===== config.mk =====
export PLATFORM = asap7
export DESIGN_NAME = memory_stage
export DESIGN_NICKNAME = d
export VERILOG_FILES = /design/src/rtl/memory_stage.sv
export SDC_FILE = /design/constraint.sdc
export NUM_CORES = 1
export LEC_CHECK = 0
export BUFFER_PORTS_ARGS = -buffer_cell BUFx2_ASAP7_75t_R
export CAP_MARGIN = 5
export CORE_AREA = 2.5 2.5 19.9 20.1
export CORNER = TC
export DETAILED_ROUTE_END_ITERATION = 6
export DIE_AREA = 0 0 22.4 22.6
export PLACE_DENSITY = 0.54
export REMOVE_ABC_BUFFERS = 1
export SKIP_CTS_REPAIR_TIMING = 1
export SLEW_MARGIN = 5
export SYNTH_ARGS = -nofsm -noshare
export SYNTH_HDL_FRONTEND = slang
export SYNTH_SLANG_ARGS = --single-unit

===== constraint.sdc =====
# times in ps, capacitances in fF
create_clock -name clk -period 660 [get_ports clk]
set_input_delay 0 -clock clk [delete_from_list [all_inputs] [get_ports clk]]
set_output_delay 0 -clock clk [all_outputs]
set_load 3 [all_outputs]

===== src/rtl/memory_stage.sv =====
// -----------------------------------------------------------------------------
// memory_stage
//
// MEM stage of the 16-bit MISC-V pipeline. It sits directly downstream of the
// Execute stage and contains:
//   - the EX/MEM pipeline register,
//   - a req/ack data-memory access FSM with an optional timeout,
//   - the MEM/WB pipeline register, which feeds the writeback stage.
//
// The ALU result held in EX/MEM is exported as a forwarding source for EX.
// While a memory access is outstanding, a stall freezes IF/ID/EX.
//
// Parameters
//   TIMEOUT  maximum number of cycles a request waits for dmem_ack
//            (0 = wait forever)
//   CNT_W    width of the timeout counter (TIMEOUT < 2**CNT_W)
//
// Ports
//   clk, reset                  clock; synchronous active-high reset
//   IRegWrite .. IRd            instruction fields arriving from EX
//   dmem_req/we/addr/wdata      request side of the data-memory port
//   dmem_rdata, dmem_ack        response side of the data-memory port
//   ALUResultMEM                EX/MEM ALU result, to the EX forwarding muxes
//   stall                       1 = upstream must hold; EX/MEM is not reloaded
//   bus_err                     sticky timeout flag, cleared only by reset
//   ORegWrite .. ORd            MEM/WB register outputs, to writeback
// -----------------------------------------------------------------------------
module memory_stage #(
  parameter int TIMEOUT = 15,
  parameter int CNT_W   = 8
) (
  input  logic        clk,
  input  logic        reset,
  // From EX
  input  logic        IRegWrite,
  input  logic        IRegStore,
  input  logic        IMemWrite,
  input  logic        IMemRead,
  input  logic [15:0] IPCP2,
  input  logic [15:0] IALUResult,
  input  logic [15:0] I3rdArg,
  input  logic [15:0] IRd,
  // Data memory
  input  logic [15:0] dmem_rdata,
  input  logic        dmem_ack,
  output logic        dmem_req,
  output logic        dmem_we,
  output logic [15:0] dmem_addr,
  output logic [15:0] dmem_wdata,
  // Forwarding / hazard / status
  output logic [15:0] ALUResultMEM,
  output logic        stall,
  output logic        bus_err,
  // MEM/WB
  output logic        ORegWrite,
  output logic        ORegStore,
  output logic [15:0] OPCP2,
  output logic [15:0] OALUResult,
  output logic [15:0] OLoadData,
  output logic [15:0] ORd
);

  localparam bit               TIMEOUT_EN  = (TIMEOUT != 0);
  localparam logic [CNT_W-1:0] TIMEOUT_CNT = CNT_W'(TIMEOUT);

  typedef enum logic [1:0] {
    ST_IDLE = 2'd0,
    ST_WAIT = 2'd1,
    ST_DONE = 2'd2
  } state_t;

  // ---------------------------------------------------------------------------
  // EX/MEM pipeline register
  // ---------------------------------------------------------------------------
  logic        ex_regwrite_reg;
  logic        ex_regstore_reg;
  logic        ex_memwrite_reg;
  logic        ex_memread_reg;
  logic [15:0] ex_pcp2_reg;
  logic [15:0] ex_alu_reg;
  logic [15:0] ex_arg3_reg;
  logic [15:0] ex_rd_reg;

  always_ff @(posedge clk) begin
    if (reset) begin
      ex_regwrite_reg <= 1'b0;
      ex_regstore_reg <= 1'b0;
      ex_memwrite_reg <= 1'b0;
      ex_memread_reg  <= 1'b0;
      ex_pcp2_reg     <= 16'h0000;
      ex_alu_reg      <= 16'h0000;
      ex_arg3_reg     <= 16'h0000;
      ex_rd_reg       <= 16'h0000;
    end else if (!stall) begin
      ex_regwrite_reg <= IRegWrite;
      ex_regstore_reg <= IRegStore;
      ex_memwrite_reg <= IMemWrite;
      ex_memread_reg  <= IMemRead;
      ex_pcp2_reg     <= IPCP2;
      ex_alu_reg      <= IALUResult;
      ex_arg3_reg     <= I3rdArg;
      ex_rd_reg       <= IRd;
    end
  end

  logic memop;
  logic ack_ok;
  logic timeout_hit;

  assign memop  = ex_memread_reg | ex_memwrite_reg;
  // An ack that arrives with no request outstanding is not ours; ignore it.
  assign ack_ok = dmem_ack & memop;

  // ---------------------------------------------------------------------------
  // Access FSM: state register
  // ---------------------------------------------------------------------------
  state_t           state_reg,  state_next;
  logic [CNT_W-1:0] count_reg,  count_next;

  always_ff @(posedge clk) begin
    if (reset) begin
      state_reg <= ST_IDLE;
      count_reg <= '0;
    end else begin
      state_reg <= state_next;
      count_reg <= count_next;
    end
  end

  // Timeout fires only on a cycle with no ack, so a late ack that lands on the
  // final wait cycle still completes the access cleanly.
  assign timeout_hit = TIMEOUT_EN && (state_reg == ST_WAIT) &&
                       (count_reg == TIMEOUT_CNT) && !dmem_ack;

  // ---------------------------------------------------------------------------
  // Access FSM: next-state logic
  // ---------------------------------------------------------------------------
  // DONE is the cycle after a completed access. By then EX/MEM has already
  // been reloaded with the next instruction, so DONE evaluates that new
  // instruction exactly as IDLE would; this is what lets back-to-back memory
  // ops issue without an extra dead cycle.
  always_comb begin
    state_next = state_reg;
    count_next = count_reg;
    case (state_reg)
      ST_IDLE, ST_DONE: begin
        if (memop && !dmem_ack) begin
          state_next = ST_WAIT;
          count_next = CNT_W'(1);
        end else begin
          state_next = ST_IDLE;
          count_next = '0;
        end
      end
      ST_WAIT: begin
        if (dmem_ack || timeout_hit) begin
          state_next = ST_DONE;
          count_next = '0;
        end else begin
          count_next = count_reg + CNT_W'(1);
        end
      end
      default: begin
        state_next = ST_IDLE;
        count_next = '0;
      end
    endcase
  end

  // ---------------------------------------------------------------------------
  // Access FSM: outputs
  // ---------------------------------------------------------------------------
  // EX/MEM is frozen while waiting, so address, direction and write data are
  // automatically held stable for the whole request.
  always_comb begin
    dmem_req = 1'b0;
    case (state_reg)
      ST_WAIT: dmem_req = 1'b1;
      default: dmem_req = memop;
    endcase
    stall = memop & ~dmem_ack & ~timeout_hit;
  end

  // A simultaneous read+write is treated as a write.
  assign dmem_we      = ex_memwrite_reg;
  assign dmem_addr    = ex_alu_reg;
  assign dmem_wdata   = ex_arg3_reg;
  assign ALUResultMEM = ex_alu_reg;

  // ---------------------------------------------------------------------------
  // Sticky bus error
  // ---------------------------------------------------------------------------
  logic bus_err_reg;

  always_ff @(posedge clk) begin
    if (reset) begin
      bus_err_reg <= 1'b0;
    end else if (timeout_hit) begin
      bus_err_reg <= 1'b1;
    end
  end

  assign bus_err = bus_err_reg;

  // ---------------------------------------------------------------------------
  // MEM/WB pipeline register
  // ---------------------------------------------------------------------------
  // While stalled a full bubble is inserted, so the held instruction reaches
  // writeback exactly once: on the edge where its access completes.
  logic        wb_regwrite_reg;
  logic        wb_regstore_reg;
  logic [15:0] wb_pcp2_reg;
  logic [15:0] wb_alu_reg;
  logic [15:0] wb_load_reg;
  logic [15:0] wb_rd_reg;

  always_ff @(posedge clk) begin
    if (reset || stall) begin
      wb_regwrite_reg <= 1'b0;
      wb_regstore_reg <= 1'b0;
      wb_pcp2_reg     <= 16'h0000;
      wb_alu_reg      <= 16'h0000;
      wb_load_reg     <= 16'h0000;
      wb_rd_reg       <= 16'h0000;
    end else begin
      // A timed-out access must not write back: its load data is invalid.
      wb_regwrite_reg <= ex_regwrite_reg & ~timeout_hit;
      wb_regstore_reg <= ex_regstore_reg;
      wb_pcp2_reg     <= ex_pcp2_reg;
      wb_alu_reg      <= ex_alu_reg;
      wb_load_reg     <= ack_ok ? dmem_rdata : 16'h0000;
      wb_rd_reg       <= ex_rd_reg;
    end
  end

  assign ORegWrite  = wb_regwrite_reg;
  assign ORegStore  = wb_regstore_reg;
  assign OPCP2      = wb_pcp2_reg;
  assign OALUResult = wb_alu_reg;
  assign OLoadData  = wb_load_reg;
  assign ORd        = wb_rd_reg;

endmodule


**Word-level counts from Yosys, hierarchy flattened**

Index checks and enable logic that the tools add are counted.

- Register bits after elaboration: 145
- Bits of input ports: 87
- Output and inout port bits: 118
- Word-level logic and storage cells: 46

- Add/sub/neg operators: 1
- Equal/unequal tests: 4
- Multiplexer cells: 7
- Bitwise gates (word level): 8
- Reductions and logical operators: 9

Operator list:

| operator | count |
|---|---|
| 8-bit one-hot mux with 2 select lines | 1 |
| 8-bit by 1-bit adder with 8-bit output (second input constant) | 1 |
| 8-bit by 4-bit == test with 1-bit output (second input constant) | 1 |
| 8-bit 2-to-1 mux | 1 |
| 1-bit bitwise AND | 4 |
| 2-bit one-hot mux with 2 select lines | 1 |
| 2-bit OR reduction | 2 |
| 1-bit logical AND | 3 |
| 1-bit 2-to-1 mux | 3 |
| 1-bit NOT | 3 |
| 2-bit by 1-bit == test with 1-bit output (second input constant) | 1 |
| 2-bit == test (second input constant) | 1 |
| 2-bit logical NOT | 1 |
| 1-bit logical OR | 2 |
| 2-bit 2-to-1 mux | 1 |
| 2-bit by 1-bit inequality test with 1-bit output (second input constant) | 1 |
| 1-bit logical NOT | 1 |
| 1-bit bitwise OR | 1 |

**Depth between registers and ports, before layout**

Gate-level depths: netlist of the first run.

- Word-level depth: 7
- Mapped depth: 7
- Mapped depth without buffers: 4

**Least setup slack after synthesis of the first run**

No wires, ideal clock.

- Kind: register to register
- From: reg count_reg[0]
- To: reg ex_alu_reg[12], in the netlist ALUResultMEM[12]
- Library setup time: 20.3 ps
- Arrival: 284.1 ps
- Required time: 639.7 ps
- Setup slack: 355.6 ps
- Cell stages (with the launch flop): 8
- Path buffers: 3
- Clock period less this slack: 304.4 ps
- Path through: DFFHQNx1 -> OR4x2 -> OR5x1 -> BUFx6f -> AOI21x1 -> BUFx6f -> BUFx6f -> AO32x2

- Word-level cells in the longest chain between the ends: 5

Ends and longest elaborated chain:

| element | line | source |
|---|---|---|
| from (decl) | 118 | `logic [CNT_W-1:0] count_reg, count_next;` |
| from (signal assigned) | 126 | `count_reg <= count_next;` |
| 8-bit by 4-bit == test with 1-bit output | 133 | `(count_reg == TIMEOUT_CNT) && !dmem_ack;` |
| 1-bit logical AND | 132 | `assign timeout_hit = TIMEOUT_EN && (state_reg == ST_WAIT) &&` |
| 1-bit logical AND | 133 |  |
| 1-bit NOT | 181 | `stall = memop & ~dmem_ack & ~timeout_hit;` |
| 1-bit bitwise AND | 181 |  |
| to (signal assigned) | 100 | `ex_alu_reg <= IALUResult;` |
| to (decl) | 80 | `logic [15:0] ex_alu_reg;` |

No other way between the ends.
A chain may end at the register's enable or synchronous reset.

**Final worst setup path of the first run**

- From: reg count_reg[0]
- To: out stall

- Word-level cells in the longest chain between the ends: 5

Ends and longest elaborated chain:

| element | line | source |
|---|---|---|
| 8-bit by 4-bit == test with 1-bit output | 133 |  |
| 1-bit logical AND | 132 |  |
| 1-bit logical AND | 133 |  |
| 1-bit NOT | 181 |  |
| 1-bit bitwise AND | 181 |  |
| to (decl) | 52 | `output logic stall,` |

No other way between the ends.

==> reports/metrics.yaml, run 1 <==
setup_path:
  startpoint_type: "flop"
  end_kind: "primary output"
  crit_chain: "OR4x2 -> OR5x1 -> NAND2x1 -> INVx1 -> BUFx2"
  worst-path-max-fanout: 36
  crit_buf_inv: 2
  critical_path.top_delay_family: "simple AND/OR/NAND/NOR gates"
  crit_arrival_ps: 593
  crit_required_ps: 660
  crit_path_max_incr_delay_ps: 160
  cp_slowest_cell: "NAND2x1"
  path_class: "flop to primary output"
layout:
  drive_gt1_share_pct: 56.2
  n_antenna_cell: 0
  area_growth_pct: 45.4
  nets: 935
  fin_cells: 987
placement:
  gp_congestion: 0.535
  place_inst: 792
  pre_cts_ws_ps: 150
  io_buffers: 204
  dp_hpwl_um: 1490
sta:
  rsz0062_at_grt: "false"
  setup_viol: 0
  hold_violations: 92
  fin_tns_setup_ps: 0
  slew_headroom_pct: 18.7
  finalCritPeriodShare_pct: 89.9
  slew_viol_final: 0
  fmax_mhz: 1690
  tightest_slew_ps: 260
  holdWs_ps: -64.1
  min_period_ps: 593
  fin_skew_ps: 4.99
  setup_ws_ps: 66.7
synthesis:
  synth_cell_types: 23
  synth_area_um2: 71.7
  yosys_warnings: 1
  synth.avg_cell_area_um2: 0.142
  synth_top_cell_by_area: "DFFHQNx1"
  synthTopCellsByArea: "DFFHQNx1 (59%), AO32x1 (10%), AND2x2 (8.4%), INVx1 (6.5%), NOR2x1 (4.1%)"
  netlist.area_leader.share_pct: 58.9
  ys_ff_latch: 145
  ys_seq_area_share_pct: 58.9
  syn_inst: 505
outcome:
  violations: "negative hold slack"
  status: "finished with violations"
drt:
  drc: 0
  firstDrtPassIters: 4
  vias_per_cell: 5.68
  post_drt_wl_per_cell_um: 2.13
  drt_iter0_drc: 153
  vias: 5609
  wl_m4_um: 161
  wl_m2_um: 724
  wirelength_um: 2100
  m3_length_um: 978
  ant_nets: 0
flow_run:
  maxCapViolCount: 0
die:
  ios: 205
  die_area_um2: 506
  initial_core_util_pct: 24.0
  die_h_um: 22.6
  core_um2: 300
  die_x_um: 22.4
  rows: 64
cts:
  htreeDepth: 4
  cts_sinks: 145
  clock_latency_ps: 84
  ctsLongestPathBuffers: 2
  path_clk_slew_ps: 16
  cts_tree: "done"
  cts-root-buf: "BUFx4"
  numCtsBuffers: 17
power:
  pwr-share-seq_pct: 43.7
  leakage_uw: 0.0954
  irDropWorstVdd_mv: 1.47
  combPwrFrac_pct: 13.4
  p_sw_share_pct: 23.1
  p_int_uw: 500
  p_clk_share_pct: 42.9
  powerDensity_nw_per_um2: 6230
  p_switching_uw: 150
grt:
  grt_max_degree: 85
  grt_use_total_pct: 4.68
  grt_pass1_vias: 4521
  grt_pass1_wl_um: 2830
  grt_overflow: 0
hold_path:
  hold_path_class: "input port to flop"
-- worst paths after layout --
path	startpoint	endpoint	slack, ps	cells after the start
hold / removal	I3rdArg[13]	dmem_wdata[13]	-64	2
setup reg to reg	count_reg[0]	ORegWrite	145	4
hold reg to reg	bus_err	bus_err	54	1
setup / recovery	count_reg[0]	stall	67	5
-- power by group through the flow --
stage | sequential (µW) | clock, µW | combinational [µW]
after floorplan | 292 | 0 | 40.6
after global placement | 292 | 0 | 70.7
after detailed placement | 292 | 0 | 70.9
after CTS | 284 | 284 | 71.1
after global routing | 284 | 291 | 92.3
final | 284 | 279 | 87.4
-- routing by layer --
metal	share of wire, %	GRT usage, %	vias to the layer above
M2	34	8.21	2824
M5	11	4.05	0
M7	0	0	-
M4	7.7	2.74	162
M3	47	8.32	326
M1	-	-	2297
M6	0	0	0
-- layout by cell type (no fill, tap or decap), types with 4 or more instances in the layout --
master | synthesis | routed
AND2x2 | 69 | 69
DFFHQNx1 | 145 | 145
AO32x1 | 64 | 64
BUFx2 | 37 | 369
NAND2x1 | 7 | 7
BUFx10 | 1 | 18
AO32x2 | 4 | 4
INVx1 | 107 | 107
BUFx4f | 0 | 4
NOR2x1 | 34 | 34
AND3x1 | 7 | 7
-- cells by family after synthesis --
group	synth area share (%)
flip-flops	58.9
AO/OA/AOI/OAI	12.8
buffers and inverters	12.2
XOR/XNOR	0.671
AND/OR/NAND/NOR	15.4
-- metrics by stage --
stage               util (%)  total power [µW]  instance area (µm²)
global route            34.8               667                  104
floorplan                  -               332                 67.7
global placement        28.9               363                 86.4
CTS                     30.8               639                 92.3
finish                  34.8               651                  104
detailed placement      28.9               363                 86.4
-- layout make-up --
| cell class | instances | area (µm²) |
|---|---|---|
| sequential | 145 | 42.3 |
| timing repair buffer | 371 | 27.1 |
| multi-input combinational | 206 | 20.7 |
| inverter | 107 | 4.68 |
| fill | 1404 | 195 |
| clock buffer | 26 | 5.55 |
| clock inverter | 4 | 0.321 |
| tap | 128 | 3.73 |
-- Yosys cell counts --
library cell / number
DFFHQNx1: 145
INVx1: 107
AND2x2: 69
AO32x1: 64
BUFx2: 37
NOR2x1: 34
AND3x1: 7
BUFx6f: 7
NAND2x1: 7
AO32x2: 4
AOI21x1: 3
OA211x2: 3
OR3x1: 3
XOR2x2: 3
BUFx3: 2
OAI21x1: 2
OR4x1: 2
AND4x1: 1
AO33x2: 1
BUFx10: 1
OA21x2: 1
OR4x2: 1
OR5x1: 1
Note: power is estimated with default switching activity, not from simulation.
==> run 2: changes to the inputs <==
Settings changed: CTS_CLUSTER_DIAMETER from default to 40, RECOVER_POWER from default to 50.
==> run 2 against run 1 <==
  * The flow still finishes with violations (negative hold slack)
  * Maximum frequency unchanged
  * Clock-buffer cell count is the same
  * Via count is the same
  * Power barely moved
  * Die area did not move
  * Critical path type unchanged
  * Largest power group unchanged
==> reports/metrics.yaml, run 2 (synthesis results as in run 1) <==
drt:
  firstDrtPassIters: 4
  wirelength_um: 2100
  drc: 0
  vias_per_cell: 5.68
  vias: 5609
  ant_nets: 0
  post_drt_wl_per_cell_um: 2.13
  drt_iter0_drc: 153
layout:
  final_cell_mix: "BUFx2 (370), DFFHQNx1 (145), INVx1 (107), AND2x2 (69), AO32x1 (64)"
  drive_gt1_share_pct: 56.2
  final_cell_area_um2: 104
  n_antenna_cell: 0
  final_common_cell: "BUFx2"
  fin_cells: 987
  fill_cells: 1405
  area_growth_pct: 45.4
  nets: 935
power:
  leakage_uw: 0.0954
  power_uw: 651
  irDropWorstVdd_mv: 1.47
  powerDensity_nw_per_um2: 6240
sta:
  finalCritPeriodShare_pct: 89.9
  fmax_mhz: 1690
  fin_skew_ps: 4.99
  fin_tns_setup_ps: 0
  tightest_slew_ps: 260
  min_period_ps: 593
  setup_ws_ps: 66.7
  hold_violations: 91
  slew_viol_final: 0
  slew_headroom_pct: 18.7
  rsz0062_at_grt: "false"
  setup_viol: 0
  holdWs_ps: -64.1
placement:
  dp_hpwl_um: 1490
  place_inst: 792
  gp_congestion: 0.535
  pre_cts_ws_ps: 150
  io_buffers: 204
  place_area_um2: 86.4
hold_path:
  worstHoldPathCells: 2
  hp-start: "I3rdArg[13]"
  min_to: "dmem_wdata[13]"
  hold_path_class: "input port to flop"
setup_path:
  cp_slowest_cell: "NAND2x1"
  r2r_start: "count_reg[0]"
  crit_buf_inv: 2
  cp.depth: 5
  worst-path-max-fanout: 36
  rr_worst_depth: 4
  crit_arrival_ps: 593
  startpoint_type: "flop"
  crit_required_ps: 660
  reg2reg_slack_ps: 145
  crit_path_max_incr_delay_ps: 160
  end_kind: "primary output"
  critical_path.top_delay_family: "simple AND/OR/NAND/NOR gates"
  r2r_end: "ORegWrite"
  crit_chain: "OR4x2 -> OR5x1 -> NAND2x1 -> INVx1 -> BUFx2"
  path_class: "flop to primary output"
die:
  die_x_um: 22.4
  ios: 205
  die_area_um2: 506
  core_um2: 300
  die_h_um: 22.6
  rows: 64
  initial_core_util_pct: 24.0
cts:
  cts_sinks: 145
  numCtsBuffers: 17
  clock_latency_ps: 84
  htreeDepth: 4
  path_clk_slew_ps: 16
  cts-root-buf: "BUFx4"
  ctsLongestPathBuffers: 2
  cts_tree: "done"
outcome:
  violations: "negative hold slack"
  status: "finished with violations"
grt:
  grt_pass1_wl_um: 2830
  grt_max_degree: 85
  grt_use_total_pct: 4.68
  grt_overflow: 0
  grt_pass1_vias: 4521
flow_run:
  maxCapViolCount: 0
## run 2: cell types whose count changed in the layout (fill, tap and decap cells not counted)
cell,before,now
BUFx3,2,1
BUFx2,369,370
## run 2: worst max path at each step
stage                        to          from
4_1_cts                   stall  count_reg[0]
2_1_floorplan  ALUResultMEM[12]  count_reg[0]
3_5_place_dp          ORegWrite  count_reg[0]
3_3_place_gp          ORegWrite  count_reg[0]
6_report                  stall  count_reg[0]
5_1_grt                   stall  count_reg[0]
## run 2: where the power goes
| group | switching (µW) | leakage [µW] | internal [µW] |
|---|---|---|---|
| Clock | 102 | 0.00870 | 177 |
| Combinational | 43.3 | 0.0542 | 44.1 |
| Sequential | 5.13 | 0.0325 | 279 |
| Total | 150 | 0.0954 | 500 |
## run 2: metal layers
metal  global-route usage, %  wire length (µm)
M5                      4.05               237
M6                         0                 0
M3                      8.32               978
M2                      8.21               724
M7                         0                 0
M4                      2.74               161
## run 2: layout make-up
class	instances	area (µm²)	share of cell area (%)
sequential	145	42.3	40.5
timing repair buffer	371	27.1	25.9
clock buffer	26	5.55	5.32
inverter	107	4.68	4.49
clock inverter	4	0.321	0.307
tap	128	3.73	3.58
multi-input combinational	206	20.7	19.8
## run 2: per-stage QoR
step | utilization, % | hold slack [ps]
finish | 34.8 | -64.1
global placement | 28.9 | 23.7
detailed placement | 28.9 | 23.9
global route | 34.8 | -69.6
CTS | 30.8 | -68.8
floorplan | - | -5.29
==> run 3: changes to the inputs <==
Settings changed: MAX_ROUTING_LAYER from default to M5.
==> run 3 against run 2 <==
  * The flow still finishes with violations (negative hold slack)
  * Maximum frequency decreased by 0.46%
  * Critical path type unchanged
  * Clock power increased by 15%
  * Utilization increased by 0.43 points
  * Power increased by 6.6%
  * Non-clock buffer count increased by 3
  * Flip-flop and latch count unchanged
  * Sequential power about the same
  * Combinational power about the same
==> reports/metrics.yaml, run 3 (synthesis results as in run 1) <==
power:
  powerDensity_nw_per_um2: 6570
  irDropWorstVdd_mv: 2.13
  leakage_uw: 0.0974
  power_uw: 694
setup_path:
  crit_path_max_incr_delay_ps: 166
  crit_required_ps: 660
  cp.depth: 5
  crit_chain: "OR4x2 -> OR5x1 -> NAND2x1 -> INVx1 -> BUFx2"
  critPathLaunch: "count_reg[0]"
  startpoint_type: "flop"
  end_kind: "primary output"
  cp_slowest_cell: "NAND2x1"
  crit_buf_inv: 2
  path_class: "flop to primary output"
  worst-path-max-fanout: 36
  crit_arrival_ps: 596
  critical_path.top_delay_family: "simple AND/OR/NAND/NOR gates"
  rr_worst_depth: 4
  r2r_start: "count_reg[0]"
hold_path:
  hp-start: "I3rdArg[15]"
  hold_path_class: "input port to flop"
  worstHoldPathCells: 2
cts:
  ctsLongestPathBuffers: 2
  clock_latency_ps: 86
  cts_tree: "done"
  path_clk_slew_ps: 16
  htreeDepth: 4
  numCtsBuffers: 17
  cts-root-buf: "BUFx4"
  cts_sinks: 145
sta:
  setup_ws_ps: 63.9
  fin_tns_setup_ps: 0
  min_period_ps: 596
  holdWs_ps: -65.6
  slew_headroom_pct: 18.4
  hold_violations: 91
  setup_viol: 0
  slew_viol_final: 0
  rsz0062_at_grt: "false"
  fin_skew_ps: 6.34
  finalCritPeriodShare_pct: 90.3
  fmax_mhz: 1680
  tightest_slew_ps: 261
placement:
  pre_cts_ws_ps: 150
  gp_congestion: 0.581
  dp_hpwl_um: 1480
  io_buffers: 204
outcome:
  status: "finished with violations"
  violations: "negative hold slack"
layout:
  nets: 938
  n_antenna_cell: 0
  final_util_pct: 35.3
  drive_gt1_share_pct: 56.5
  final_common_cell: "BUFx2"
  multi_input_area_um2: 20.7
  final_cell_mix: "BUFx2 (374), DFFHQNx1 (145), INVx1 (107), AND2x2 (69), AO32x1 (64)"
  seq_area_um2: 42.3
  area_growth_pct: 47.2
  fill_cells: 1410
drt:
  vias_per_cell: 5.60
  ant_nets: 0
  drt_iter0_drc: 136
  post_drt_wl_per_cell_um: 2.12
  firstDrtPassIters: 3
  wirelength_um: 2100
  vias: 5552
  drc: 0
grt:
  grt_overflow: 0
  grt_pass1_wl_um: 2820
  grt_max_degree: 85
  grt_use_total_pct: 6.07
  grt_pass1_vias: 4402
die:
  core_um2: 300
  rows: 64
  initial_core_util_pct: 24.0
  die_h_um: 22.6
  ios: 205
  die_area_um2: 506
  die_x_um: 22.4
flow_run:
  maxCapViolCount: 0
## run 3: through the flow
stage / instance area [µm²] / std cells
floorplan: 67.7 / 458
global placement: 86.4 / 792
detailed placement: 86.4 / 792
CTS: 93.4 / 824
global route: 106 / 992
finish: 106 / 992
## run 3: per-layer routing
layer	track usage (%)	wire (µm)
M2	8.55	737
M3	8.55	973
M4	2.11	143
M5	3.94	245
M6	-	0
M7	-	0
## run 3: worst reg2reg max path, delay by kind of cell (launching register included)
kind | cells | stage delay, ps
AND/OR/NAND/NOR | 4 | 428
flip-flops | 1 | 67
## run 3: final cells by class
class	instances	area share (%)
repair buffers	374	25.8
clock buffers	28	6.21
flip-flops and latches	145	40.0
multi-input cells	206	19.6
clock inverters	4	0.373
well taps	128	3.53
inverters	107	4.43
## run 3: worst paths after layout
check | endpoint | slack, ps
max reg2reg | ORegWrite | 150
max | stall | 64
min reg2reg | bus_err | 54
min | dmem_wdata[15] | -66
## run 3: power breakdown
part	switching [µW]	total, µW	internal (µW)
registers	5.06	284	279
logic	43.3	87.7	44.3
clock network	108	322	214
